This design was run with a modified .lib file in place of the original IHP SG13G2 PDK's. Gate delays, capacitances and power were changed (see the excerpt below), so these are not the results of the original IHP SG13G2. The PDK's .lef, .gds and wire RC files are unchanged.

$ cat src/rtl/spi_pixel_loader.sv
// SPI mode-0 slave that streams MSB-first pixel bytes into the image SRAM write port,
// holding a completed frame until the consumer acknowledges it.
module spi_pixel_loader #(
  parameter int unsigned IMAGE_SIZE       = 65536,
  parameter int unsigned IMAGE_ADDR_WIDTH = 16,
  parameter int unsigned RGB_SIZE         = 8,
  parameter int unsigned SYNC_STAGES      = 2
) (
  input  logic                        clk,
  input  logic                        rst,
  input  logic                        SPI_CLK,
  input  logic                        SPI_MOSI,
  input  logic                        SPI_CS,
  input  logic                        frame_ack,
  output logic                        ram_we,
  output logic [IMAGE_ADDR_WIDTH-1:0] ram_addr,
  output logic [RGB_SIZE-1:0]         ram_data,
  output logic                        frame_ready,
  output logic                        request_flag,
  output logic                        overrun
);

  localparam int unsigned CntW = (RGB_SIZE > 2) ? $clog2(RGB_SIZE) : 1;
  localparam logic [CntW-1:0] LastBit = CntW'(RGB_SIZE - 1);
  localparam logic [IMAGE_ADDR_WIDTH-1:0] LastAddr = IMAGE_ADDR_WIDTH'(IMAGE_SIZE - 1);

  typedef enum logic [0:0] {StLoad, StFull} state_e;

  state_e state_q, state_d;

  logic [SYNC_STAGES-1:0]      sclk_sync_q, mosi_sync_q, cs_sync_q;
  logic                        sclk_hist_q;
  logic [RGB_SIZE-2:0]         shift_q;
  logic [CntW-1:0]             bit_cnt_q;
  logic [IMAGE_ADDR_WIDTH-1:0] addr_q;
  logic [RGB_SIZE-1:0]         data_q;
  logic                        we_q;
  logic                        overrun_q;

  logic                        sync_clk, sync_mosi, sync_cs;
  logic                        sclk_rise, byte_done;
  logic [RGB_SIZE-1:0]         next_byte;

  assign sync_clk  = sclk_sync_q[SYNC_STAGES-1];
  assign sync_mosi = mosi_sync_q[SYNC_STAGES-1];
  assign sync_cs   = cs_sync_q[SYNC_STAGES-1];
  assign sclk_rise = sync_clk & ~sclk_hist_q;
  assign byte_done = sclk_rise & ~sync_cs & (bit_cnt_q == LastBit);
  assign next_byte = {shift_q, sync_mosi};

  always_ff @(posedge clk or posedge rst) begin
    if (rst) begin
      sclk_sync_q <= '0;
      mosi_sync_q <= '0;
      cs_sync_q   <= '0;
      sclk_hist_q <= 1'b0;
      shift_q     <= '0;
      bit_cnt_q   <= '0;
      addr_q      <= '0;
      data_q      <= '0;
      we_q        <= 1'b0;
      overrun_q   <= 1'b0;
    end else begin
      sclk_sync_q <= {sclk_sync_q[SYNC_STAGES-2:0], SPI_CLK};
      mosi_sync_q <= {mosi_sync_q[SYNC_STAGES-2:0], SPI_MOSI};
      cs_sync_q   <= {cs_sync_q[SYNC_STAGES-2:0], SPI_CS};
      sclk_hist_q <= sync_clk;
      we_q        <= 1'b0;

      // Deselect drops any partial byte; stored bytes and the address survive.
      if (sync_cs) begin
        bit_cnt_q <= '0;
      end else if (sclk_rise) begin
        shift_q   <= next_byte[RGB_SIZE-2:0];
        bit_cnt_q <= byte_done ? '0 : bit_cnt_q + CntW'(1);
      end

      if (byte_done) begin
        if (state_q == StLoad) begin
          we_q   <= 1'b1;
          data_q <= next_byte;
        end else begin
          overrun_q <= 1'b1;
        end
      end

      // Address advances as the write pulse ends, so it is stable while ram_we is high.
      if (we_q) begin
        addr_q <= (addr_q == LastAddr) ? '0 : addr_q + IMAGE_ADDR_WIDTH'(1);
      end
    end
  end

  always_ff @(posedge clk or posedge rst) begin
    if (rst) begin
      state_q <= StLoad;
    end else begin
      state_q <= state_d;
    end
  end

  always_comb begin
    state_d = state_q;
    unique case (state_q)
      StLoad: if (we_q && (addr_q == LastAddr)) state_d = StFull;
      StFull: if (frame_ack) state_d = StLoad;
      default: state_d = StLoad;
    endcase
  end

  assign ram_we       = we_q;
  assign ram_addr     = addr_q;
  assign ram_data     = data_q;
  assign frame_ready  = (state_q == StFull);
  assign request_flag = (state_q == StLoad);
  assign overrun      = overrun_q;

endmodule

$ cat config.mk
export PLATFORM = ihp-sg13g2
export DESIGN_NAME = spi_pixel_loader
export DESIGN_NICKNAME = d
export VERILOG_FILES = /design/src/rtl/spi_pixel_loader.sv
export SDC_FILE = /design/constraint.sdc
export NUM_CORES = 1
export LEC_CHECK = 0
export ABC_CLOCK_PERIOD_IN_PS = 3450
export BUFFER_PORTS_ARGS = -buffer_cell sg13g2_buf_2
export CAP_MARGIN = 10
export CORE_UTILIZATION = 25
export DETAILED_ROUTE_END_ITERATION = 6
export LIB_FILES = /design/modified/sg13g2_stdcell_typ_1p20V_25C.lib
export PLACE_DENSITY = 0.45
export SYNTH_ARGS = -nofsm -noshare
export SYNTH_HDL_FRONTEND = slang
export SYNTH_SLANG_ARGS = --single-unit
$ cat constraint.sdc
create_clock -name clk -period 3.45 [get_ports clk]
set_input_delay 0.1725 -clock clk [delete_from_list [all_inputs] [get_ports clk]]
set_output_delay 0.1725 -clock clk [all_outputs]
set_load 0.01 [all_outputs]
$ cat ihp-sg13g2_excerpts/config.mk
# From ihp-sg13g2/config.mk (excerpt)
# The design's config.mk overrides what is set with ?=.
export DONT_USE_CELLS += \
sg13g2_lgcp_1 \
sg13g2_sighold \
sg13g2_slgcp_1 \
sg13g2_dfrbp_2
export IO_PLACER_V ?= Metal2
export IO_PLACER_H ?= Metal3
export CORE_MARGIN ?= 17.5
export PLACE_DENSITY ?= 0.65
export MIN_ROUTING_LAYER    ?= Metal2
export MAX_ROUTING_LAYER    ?= Metal5
$ cat ihp-sg13g2_excerpts/tech.lef
# From ihp-sg13g2/lef/sg13g2_tech.lef (excerpt)
LAYER Metal2
  TYPE ROUTING ;
  DIRECTION VERTICAL ;
  PITCH 0.48 ;
  WIDTH 0.20 ;
END Metal2
LAYER Metal3
  TYPE ROUTING ;
  DIRECTION HORIZONTAL ;
  PITCH 0.42 ;
  WIDTH 0.20 ;
END Metal3
LAYER Metal4
  TYPE ROUTING ;
  DIRECTION VERTICAL ;
  PITCH 0.48 ;
  WIDTH 0.20 ;
END Metal4
LAYER Metal5
  TYPE ROUTING ;
  DIRECTION HORIZONTAL ;
  PITCH 0.42 ;
  WIDTH 0.20 ;
END Metal5
# From ihp-sg13g2/lef/sg13g2_stdcell.lef (excerpt)
SITE CoreSite
  CLASS CORE ;
  SIZE 0.48 BY 3.78 ;
END CoreSite
$ cat ihp-sg13g2_excerpts/setRC.tcl
# From ihp-sg13g2/setRC.tcl (excerpt)
# Resistance in kohm and capacitance in pF, per um of wire. Final timing uses extracted values instead.
set_layer_rc -layer Metal2 -resistance 2.53519E-03 -capacitance 1.69121E-04
set_layer_rc -layer Metal3 -resistance 1.54329E-03 -capacitance 1.82832E-04
set_layer_rc -layer Metal4 -resistance 6.31424E-04 -capacitance 1.66454E-04
set_layer_rc -layer Metal5 -resistance 6.84051E-04 -capacitance 8.57431E-05
set_wire_rc -signal -resistance 2.07259E-03 -capacitance 1.73072E-04
set_wire_rc -clock -resistance 2.48603E-03 -capacitance 1.44812E-04
$ cat ihp-sg13g2_excerpts/modified/cells.lib
/* modified .lib (not the original values) */
/* An excerpt, not the whole library; the values are the modified ones that the flow read. It holds,
   for a selection of cell families, the type with the most total area after synthesis. Some cells
   of the worst setup path after layout are included. Delay tables are given for some arcs of that
   path, cut to the rows and columns near its slews and loads. Of an arc's conditions, only those
   that set its delay on the path are kept. The other tables are samples, cut to their first index
   points. Everything else is left out. */
/* /design/modified/sg13g2_stdcell_typ_1p20V_25C.lib (modified) */
library (sg13g2_stdcell_typ_1p20V_25C) {
  delay_model : table_lookup;
  capacitive_load_unit (1,pf);
  leakage_power_unit : "1pW";
  time_unit : "1ns";
  voltage_unit : "1V";
  nom_voltage : 1.2;
  power_lut_template (POWER_7x7ds1) {
    variable_1 : input_transition_time;
    variable_2 : total_output_net_capacitance;
  }
  lu_table_template (TIMING_DELAY_7x7ds1) {
    variable_1 : input_net_transition;
    variable_2 : total_output_net_capacitance;
  }
  power_lut_template (passive_POWER_7x1ds1) {
    variable_1 : input_transition_time;
  }
  cell (sg13g2_a21o_1) {
    area : 12.7008;
    cell_leakage_power : 82.3139;
    pin (X) {
      direction : "output";
      function : "((A1*A2)+B1)";
      max_capacitance : 0.3;
      timing () {
        related_pin : "A1";
        timing_sense : positive_unate;
        timing_type : combinational;
        cell_rise (TIMING_DELAY_7x7ds1) {
          index_1 ("0.0186, 0.0966");
          index_2 ("0.001, 0.0234, 0.039");
          values ( \
            "0.0904609, 0.169635, 0.21893", \
            "0.13064, 0.209954, 0.259225" \
          );
        }
      }
    }
    pin (A1) {
      direction : "input";
      capacitance : 0.00312522;
    }
    pin (A2) {
      direction : "input";
      capacitance : 0.00322844;
    }
    pin (B1) {
      direction : "input";
      capacitance : 0.00302637;
    }
  }
  cell (sg13g2_buf_1) {
    area : 7.2576;
    pin (X) {
      direction : "output";
      function : "A";
      max_capacitance : 0.3;
      timing () {
        related_pin : "A";
        timing_sense : positive_unate;
        timing_type : combinational;
        cell_fall (TIMING_DELAY_7x7ds1) {
          index_1 ("0.3294, 0.6408");
          index_2 ("0.0234, 0.039");
          values ( \
            "0.276316, 0.325964", \
            "0.336926, 0.386623" \
          );
        }
      }
    }
    pin (A) {
      direction : "input";
      capacitance : 0.0024671;
    }
  }
  cell (sg13g2_buf_4) {
    area : 14.5152;
    cell_leakage_power : 199.039;
    pin (X) {
      direction : "output";
      function : "A";
      max_capacitance : 1.2;
    }
    pin (A) {
      direction : "input";
      capacitance : 0.00403534;
    }
  }
  cell (sg13g2_dfrbpq_1) {
    area : 48.9888;
    cell_leakage_power : 234.837;
    pin (Q) {
      direction : "output";
      function : "IQ";
      max_capacitance : 0.3;
      timing () {
        related_pin : "CLK";
        timing_sense : non_unate;
        timing_type : rising_edge;
        cell_rise (TIMING_DELAY_7x7ds1) {
          index_1 ("0.0186, 0.0966, 0.174");
          index_2 ("0.001, 0.0234");
          values ( \
            "0.237594, 0.336765", \
            "0.294702, 0.394747", \
            "0.333719, 0.43358" \
          );
        }
      }
    }
    pin (CLK) {
      direction : "input";
      capacitance : 0.00337901;
      internal_power () {
        rise_power (passive_POWER_7x1ds1) {
          index_1 ("0.0186, 0.0966");
          values ( \
            "0.0132562, 0.0127926" \
          );
        }
      }
    }
    pin (D) {
      direction : "input";
      capacitance : 0.00173194;
    }
    pin (RESET_B) {
      direction : "input";
      capacitance : 0.00620573;
    }
    ff (IQ,IQN) {
      clear : "RESET_B'";
      clocked_on : "CLK";
      next_state : "D";
    }
  }
  cell (sg13g2_inv_1) {
    area : 5.4432;
    cell_leakage_power : 32.1316;
    pin (Y) {
      direction : "output";
      function : "!(A)";
      max_capacitance : 0.3;
      timing () {
        related_pin : "A";
        timing_sense : negative_unate;
        timing_type : combinational;
        cell_rise (TIMING_DELAY_7x7ds1) {
          index_1 ("0.0186, 0.0966");
          index_2 ("0.001, 0.0234, 0.039");
          values ( \
            "0.0275567, 0.113762, 0.171704", \
            "0.0533768, 0.170688, 0.230938" \
          );
        }
      }
    }
    pin (A) {
      direction : "input";
      capacitance : 0.0030395;
    }
  }
  cell (sg13g2_mux2_1) {
    area : 18.144;
    cell_leakage_power : 137.95;
    pin (X) {
      direction : "output";
      function : "(!S*A0)+(S*A1)";
      max_capacitance : 0.3;
      timing () {
        related_pin : "A0";
        timing_sense : positive_unate;
        timing_type : combinational;
        cell_rise (TIMING_DELAY_7x7ds1) {
          index_1 ("0.0186, 0.0966, 0.174");
          index_2 ("0.001, 0.0234");
          values ( \
            "0.0614324, 0.116346", \
            "0.0890472, 0.144219", \
            "0.107839, 0.163705" \
          );
        }
      }
      internal_power () {
        related_pin : "S";
        rise_power (POWER_7x7ds1) {
          index_1 ("0.0186, 0.0966");
          index_2 ("0.001, 0.0234");
          values ( \
            "0.00798756, 0.00832249", \
            "0.00790718, 0.00822512" \
          );
        }
      }
    }
    pin (A0) {
      direction : "input";
      capacitance : 0.00300299;
    }
    pin (A1) {
      direction : "input";
      capacitance : 0.00311538;
    }
    pin (S) {
      direction : "input";
      capacitance : 0.00545433;
    }
  }
  cell (sg13g2_nand4_1) {
    area : 10.8864;
    cell_leakage_power : 40.2916;
    pin (Y) {
      direction : "output";
      function : "!(A*B*C*D)";
      max_capacitance : 0.3;
      timing () {
        related_pin : "B";
        timing_sense : negative_unate;
        timing_type : combinational;
        cell_fall (TIMING_DELAY_7x7ds1) {
          index_1 ("0.0186, 0.0966, 0.174");
          index_2 ("0.001, 0.0234, 0.039");
          values ( \
            "0.0968636, 0.338909, 0.505284", \
            "0.132062, 0.382466, 0.549656", \
            "0.157129, 0.423769, 0.592189" \
          );
        }
      }
    }
    pin (A) {
      direction : "input";
      capacitance : 0.00295716;
    }
    pin (B) {
      direction : "input";
      capacitance : 0.00310065;
    }
    pin (C) {
      direction : "input";
      capacitance : 0.00311994;
    }
    pin (D) {
      direction : "input";
      capacitance : 0.00308932;
    }
  }
  cell (sg13g2_nor4_1) {
    area : 10.8864;
    cell_leakage_power : 65.8428;
    pin (Y) {
      direction : "output";
      function : "!(A+B+C+D)";
      max_capacitance : 0.3;
      timing () {
        related_pin : "A";
        timing_sense : negative_unate;
        timing_type : combinational;
        cell_rise (TIMING_DELAY_7x7ds1) {
          index_1 ("0.0966, 0.174");
          index_2 ("0.001, 0.0234, 0.039");
          values ( \
            "0.128457, 0.371892, 0.53918", \
            "0.143791, 0.389464, 0.557082" \
          );
        }
      }
    }
    pin (A) {
      direction : "input";
      capacitance : 0.00283741;
    }
    pin (B) {
      direction : "input";
      capacitance : 0.00285285;
    }
    pin (C) {
      direction : "input";
      capacitance : 0.00282371;
    }
    pin (D) {
      direction : "input";
      capacitance : 0.00269096;
    }
  }
  cell (sg13g2_o21ai_1) {
    area : 9.072;
    cell_leakage_power : 96.2464;
    pin (Y) {
      direction : "output";
      function : "!((A1+A2)*B1)";
      max_capacitance : 0.3;
      timing () {
        related_pin : "A1";
        timing_sense : negative_unate;
        timing_type : combinational;
        cell_rise (TIMING_DELAY_7x7ds1) {
          index_1 ("0.0186, 0.0966, 0.174");
          index_2 ("0.001, 0.0234, 0.039");
          values ( \
            "0.0848887, 0.284006, 0.42035", \
            "0.121092, 0.325161, 0.461863", \
            "0.144633, 0.360382, 0.497585" \
          );
        }
      }
    }
    pin (A1) {
      direction : "input";
      capacitance : 0.00380985;
    }
    pin (A2) {
      direction : "input";
      capacitance : 0.00377488;
    }
    pin (B1) {
      direction : "input";
      capacitance : 0.00362688;
    }
  }
  cell (sg13g2_or3_1) {
    area : 12.7008;
    cell_leakage_power : 57.3038;
    pin (X) {
      direction : "output";
      function : "(A+B+C)";
      max_capacitance : 0.3;
      timing () {
        related_pin : "A";
        timing_sense : positive_unate;
        timing_type : combinational;
        cell_rise (TIMING_DELAY_7x7ds1) {
          index_1 ("0.0186, 0.0966, 0.174");
          index_2 ("0.001, 0.0234, 0.039");
          values ( \
            "0.0664931, 0.136163, 0.181184", \
            "0.108605, 0.178681, 0.223661", \
            "0.137236, 0.208437, 0.253378" \
          );
        }
      }
    }
    pin (A) {
      direction : "input";
      capacitance : 0.00264611;
    }
    pin (B) {
      direction : "input";
      capacitance : 0.00257818;
    }
    pin (C) {
      direction : "input";
      capacitance : 0.00245114;
    }
  }
  cell (sg13g2_xnor2_1) {
    area : 14.5152;
    cell_leakage_power : 103.227;
    pin (Y) {
      direction : "output";
      function : "!(A^B)";
      max_capacitance : 0.3;
      internal_power () {
        related_pin : "B";
        rise_power (POWER_7x7ds1) {
          index_1 ("0.0186, 0.0966, 0.174");
          index_2 ("0.001, 0.0234");
          values ( \
            "0.0070001, 0.00697101", \
            "0.00670337, 0.00684211", \
            "0.00670828, 0.00685437" \
          );
        }
      }
    }
    pin (A) {
      direction : "input";
      capacitance : 0.00528448;
    }
    pin (B) {
      direction : "input";
      capacitance : 0.00478301;
    }
  }
  cell (sg13g2_xor2_1) {
    area : 14.5152;
    pin (X) {
      direction : "output";
      function : "(A^B)";
      max_capacitance : 0.3;
      timing () {
        related_pin : "B";
        timing_sense : positive_unate;
        timing_type : combinational;
        when : "!A";
        cell_rise (TIMING_DELAY_7x7ds1) {
          index_1 ("0.174, 0.3294");
          index_2 ("0.001, 0.0234");
          values ( \
            "0.156786, 0.317591", \
            "0.195452, 0.356652" \
          );
        }
      }
    }
    pin (A) {
      direction : "input";
      capacitance : 0.00540055;
    }
    pin (B) {
      direction : "input";
      capacitance : 0.00482747;
    }
  }
}
Results with the modified .lib:
# ---- Cells and area after synthesis, for the excerpt's cell types
# cell_type n area_um2
set synth_cell_usage {}
lappend synth_cell_usage {dfrbpq_1 44 2155.5}
lappend synth_cell_usage {mux2_1 15 272.2}
lappend synth_cell_usage {xnor2_1 9 130.6}
lappend synth_cell_usage {xor2_1 9 130.6}
lappend synth_cell_usage {nor4_1 7 76.2}
lappend synth_cell_usage {nand4_1 5 54.4}
lappend synth_cell_usage {inv_1 7 38.1}
lappend synth_cell_usage {a21o_1 2 25.4}
lappend synth_cell_usage {buf_4 1 14.5}
lappend synth_cell_usage {or3_1 1 12.7}
lappend synth_cell_usage {o21ai_1 1 9.1}
lappend synth_cell_usage {buf_1 1 7.3}
lappend synth_cell_usage {{types not in the excerpt (10)} 23 199.6}
lappend synth_cell_usage {{all cells} 125 3126.2}

# ---- Cell delays on the worst setup path of the routed design
# Extracted parasitics: loads include the wires, and delays are computed at the effective capacitance, not at the whole load.
dict set report layout_path_start {
  kind {register to register}
  launch_clk_at_ns 0.3503
}
# cell_type pins edge_in_out wire_delay_in_ns input_slew_ns fanout load_cap_pF cell_delay_ns
set layout_path_arcs {}
lappend layout_path_arcs {dfrbpq_1 CLK->Q rise->rise 0.0000 0.0699 5 0.0232 0.3737}
lappend layout_path_arcs {nand4_1 B->Y rise->fall 0.0002 0.1526 7 0.0373 0.5613}
lappend layout_path_arcs {buf_1 A->X fall->fall 0.0011 0.5828 7 0.0284 0.3412}
lappend layout_path_arcs {nor4_1 A->Y fall->rise 0.0003 0.1423 2 0.0132 0.2707}
lappend layout_path_arcs {xor2_1 B->X rise->rise 0.0003 0.2763 1 0.0020 0.1892}
dict set report layout_path_end {
  t_arrival_ns 2.0883
  required_time_ns 3.6076
  setup_slack_ns 1.5193
}

Results with the modified .lib:
==> impl_metrics.toml <==
[sta]
rsz0062_at_grt = "false"
period_share = 0.560
clock_skew_ps = 7.51
fanout_violations = 0
setup_viol = 0
slew_violations = 0
fmax_ghz = 0.518
holdWs_ps = 49.5
worst_slew_pin_slew_ps = 583
fin_setup_tns_ps = 0
finalHoldViolCount = 0
fin_crit_ps = 1930
relSlewSlack = 0.768

[logic_synthesis]
synth.top_cell.area_share = 0.689
yosys_warnings = 1
ys_ff_latch = 44
yosys.area.top_type = "dfrbpq_1"
synth_mux_area_frac = 0.0871
synth_compound_area_frac = 0.0139
synthesis.nets = 131
synth_comb_area_leader = "simple AND/OR/NAND/NOR gates"
yosys-top-cells-area = "dfrbpq_1, mux2_1, xnor2_1"
synth_cells = 125
synth_area_um2 = 3130
yosysSeqAreaShare = 0.689
synth-simple-area-share = 0.104
synth-xor-area-share = 0.0836
synth.distinct_cells = 22
syn_area_per_cell_um2 = 25.0

[setup_path]
cp-end-kind = "flop"
cp.arrival_ps = 2090
critPathKind = "flop to flop"
critical_path.max_fanout = 7
required_ps = 3610
cp-start-kind = "flop"
worstRegToRegCells = 4

[detailed_routing]
viasPerCell = 5.94
wl_metal4_um = 20
ant_nets = 0
drt_wl_total_mm = 4.89
drt_first_pass_iters = 4
vias = 1063
drt_iter0_markers = 47
metal2Wirelength_mm = 2.47
drc = 0
dr_wl_metal3_mm = 2.40
routedWlPerCell_um = 27.3

[placed_design]
dp_hpwl_mm = 3.66
gp_congestion = 0.509
portBuffers = 33

[cts]
insertion_delay_ps = 350
clk_pin_slew_ps = 70
clockRootBuffer = "buf_4"
cts_setup_buffers = 0
clk_path_buf_depth = 2
cts_buffers = 9
htreeDepth = 3
cts.sinks = 44
cts_tree = "done"
cts_resized = 0
cts_hold_buf = 3

[worst_hold_path]
min_path_type = "primary input to flop"
hold-path-cell-count = 3

[die]
die_w_um = 147
floorplan.initialDensity = 0.256
dieArea_um2 = 21600
fp.coreArea_um2 = 12200
die_y_um = 147
rows = 29
well_tap_count = 0
ios = 34

[outcome]
status = "complete, no violations"

[cells_and_area]
nets = 183
multi_input_area_um2 = 902
drive_gt1_frac = 0.246
area_growth_pct = 16.9
num-fill-cells = 817
regArea_um2 = 2160
n_antenna_cell = 0

[pwr]
p_leak_nw = 376
power_density_nw_per_um2 = 308
irDropWorstVdd_uv = 2730
fin_total_pwr_mw = 1.13

[global_routing]
grt_max_degree = 9
grt_antenna_before_repair = 0
grt_pass1_vias = 1178
grtUsageTotal = 0.0332
grt_pass1_wl_mm = 7.73
grt.overflow.total = 0

[flow_run]
max-cap-violations = 0
-- synthesized netlist by cell type --
library cell / number
a21o_1: 2
a21oi_1: 1
buf_1: 1
buf_2: 1
buf_4: 1
dfrbpq_1: 44
inv_1: 7
mux2_1: 15
nand2_1: 3
nand2b_1: 1
nand3_1: 3
nand3b_1: 1
nand4_1: 5
nor2_1: 5
nor2b_1: 3
nor3_1: 4
nor4_1: 7
o21ai_1: 1
or2_2: 1
or3_1: 1
xnor2_1: 9
xor2_1: 9
-- routing by layer --
layer	share of wire	track usage	vias to the layer above
Metal1	-	-	573
Metal2	0.51	0.0796	484
Metal3	0.49	0.0558	6
Metal4	0.0041	0	0
Metal5	0	0	-
-- state kept, by name, indices dropped and copies added (netlist names) --
signal and count:
ram_data 8, sclk_sync_q 2, ram_we 1, overrun 1
bit_cnt_q 3, ram_addr 16, shift_q 7, cs_sync_q 2
mosi_sync_q 2, sclk_hist_q 1, frame_ready 1
-- power breakdown --
group / switching [mW] / internal (mW) / total (mW)
Combinational: 0.0146 / 0.0186 / 0.0333
Clock: 0.122 / 0.0785 / 0.201
Sequential: 0.0168 / 0.876 / 0.893
-- worst max-delay path: stages, from the launching register on --
cell and delay (ps):
dfrbpq_1 370, nand4_1 560, buf_1 340, nor4_1 270, xor2_1 190
-- kinds of logic (layout without fill, tap and decap cells) --
family / after synthesis / after routing
DFF: 44 / 44
and+or+nand+nor: 34 / 34
xor gates and xnor gates: 18 / 18
muxes: 15 / 15
buffers and inverters: 10 / 64
AOI/OAI and AO/OA: 4 / 4
-- metrics by stage --
| stage | instance area [µm²] | worst slack (ps) | std cells | util |
|---|---|---|---|---|
| 2_1_floorplan | 3130 | 1580 | 125 | - |
| 3_3_place_gp | 3450 | 1600 | 163 | 0.283 |
| 3_5_place_dp | 3450 | 1530 | 163 | 0.283 |
| 4_1_cts | 3660 | 1490 | 179 | 0.299 |
| 5_1_grt | 3660 | 1290 | 179 | 0.299 |
| 6_report | 3660 | 1520 | 179 | 0.299 |
-- cell type report --
class	instances	area share
Inverter	7	0.0104
Clock buffer	9	0.0357
Clock inverter	4	0.00596
Timing Repair Buffer	44	0.112
Sequential cell	44	0.590
Multi-Input combinational cell	71	0.247
-- final timing paths --
kind	start	to	slack [ps]
worst max register to register	ram_addr[0]	ram_addr[15]	1520
worst min register to register	mosi_sync_q[0]	mosi_sync_q[1]	310
worst min-delay path	frame_ack	frame_ready	50
max in group asynchronous	rst	ram_addr[11]	2000
min in group asynchronous	rst	shift_q[2]	370
worst max-delay path	ram_addr[0]	ram_addr[15]	1520
-- placed cells by master (no fill, tap or decap), types with 4 or more instances in the layout --
master    count
buf_1         7
buf_2        34
buf_4         9
dfrbpq_1     44
inv_1        11
mux2_1       15
nand4_1       5
nor2_1        5
nor3_1        4
nor4_1        7
xnor2_1       9
xor2_1        9
Note: power is estimated with default switching activity, not from simulation.
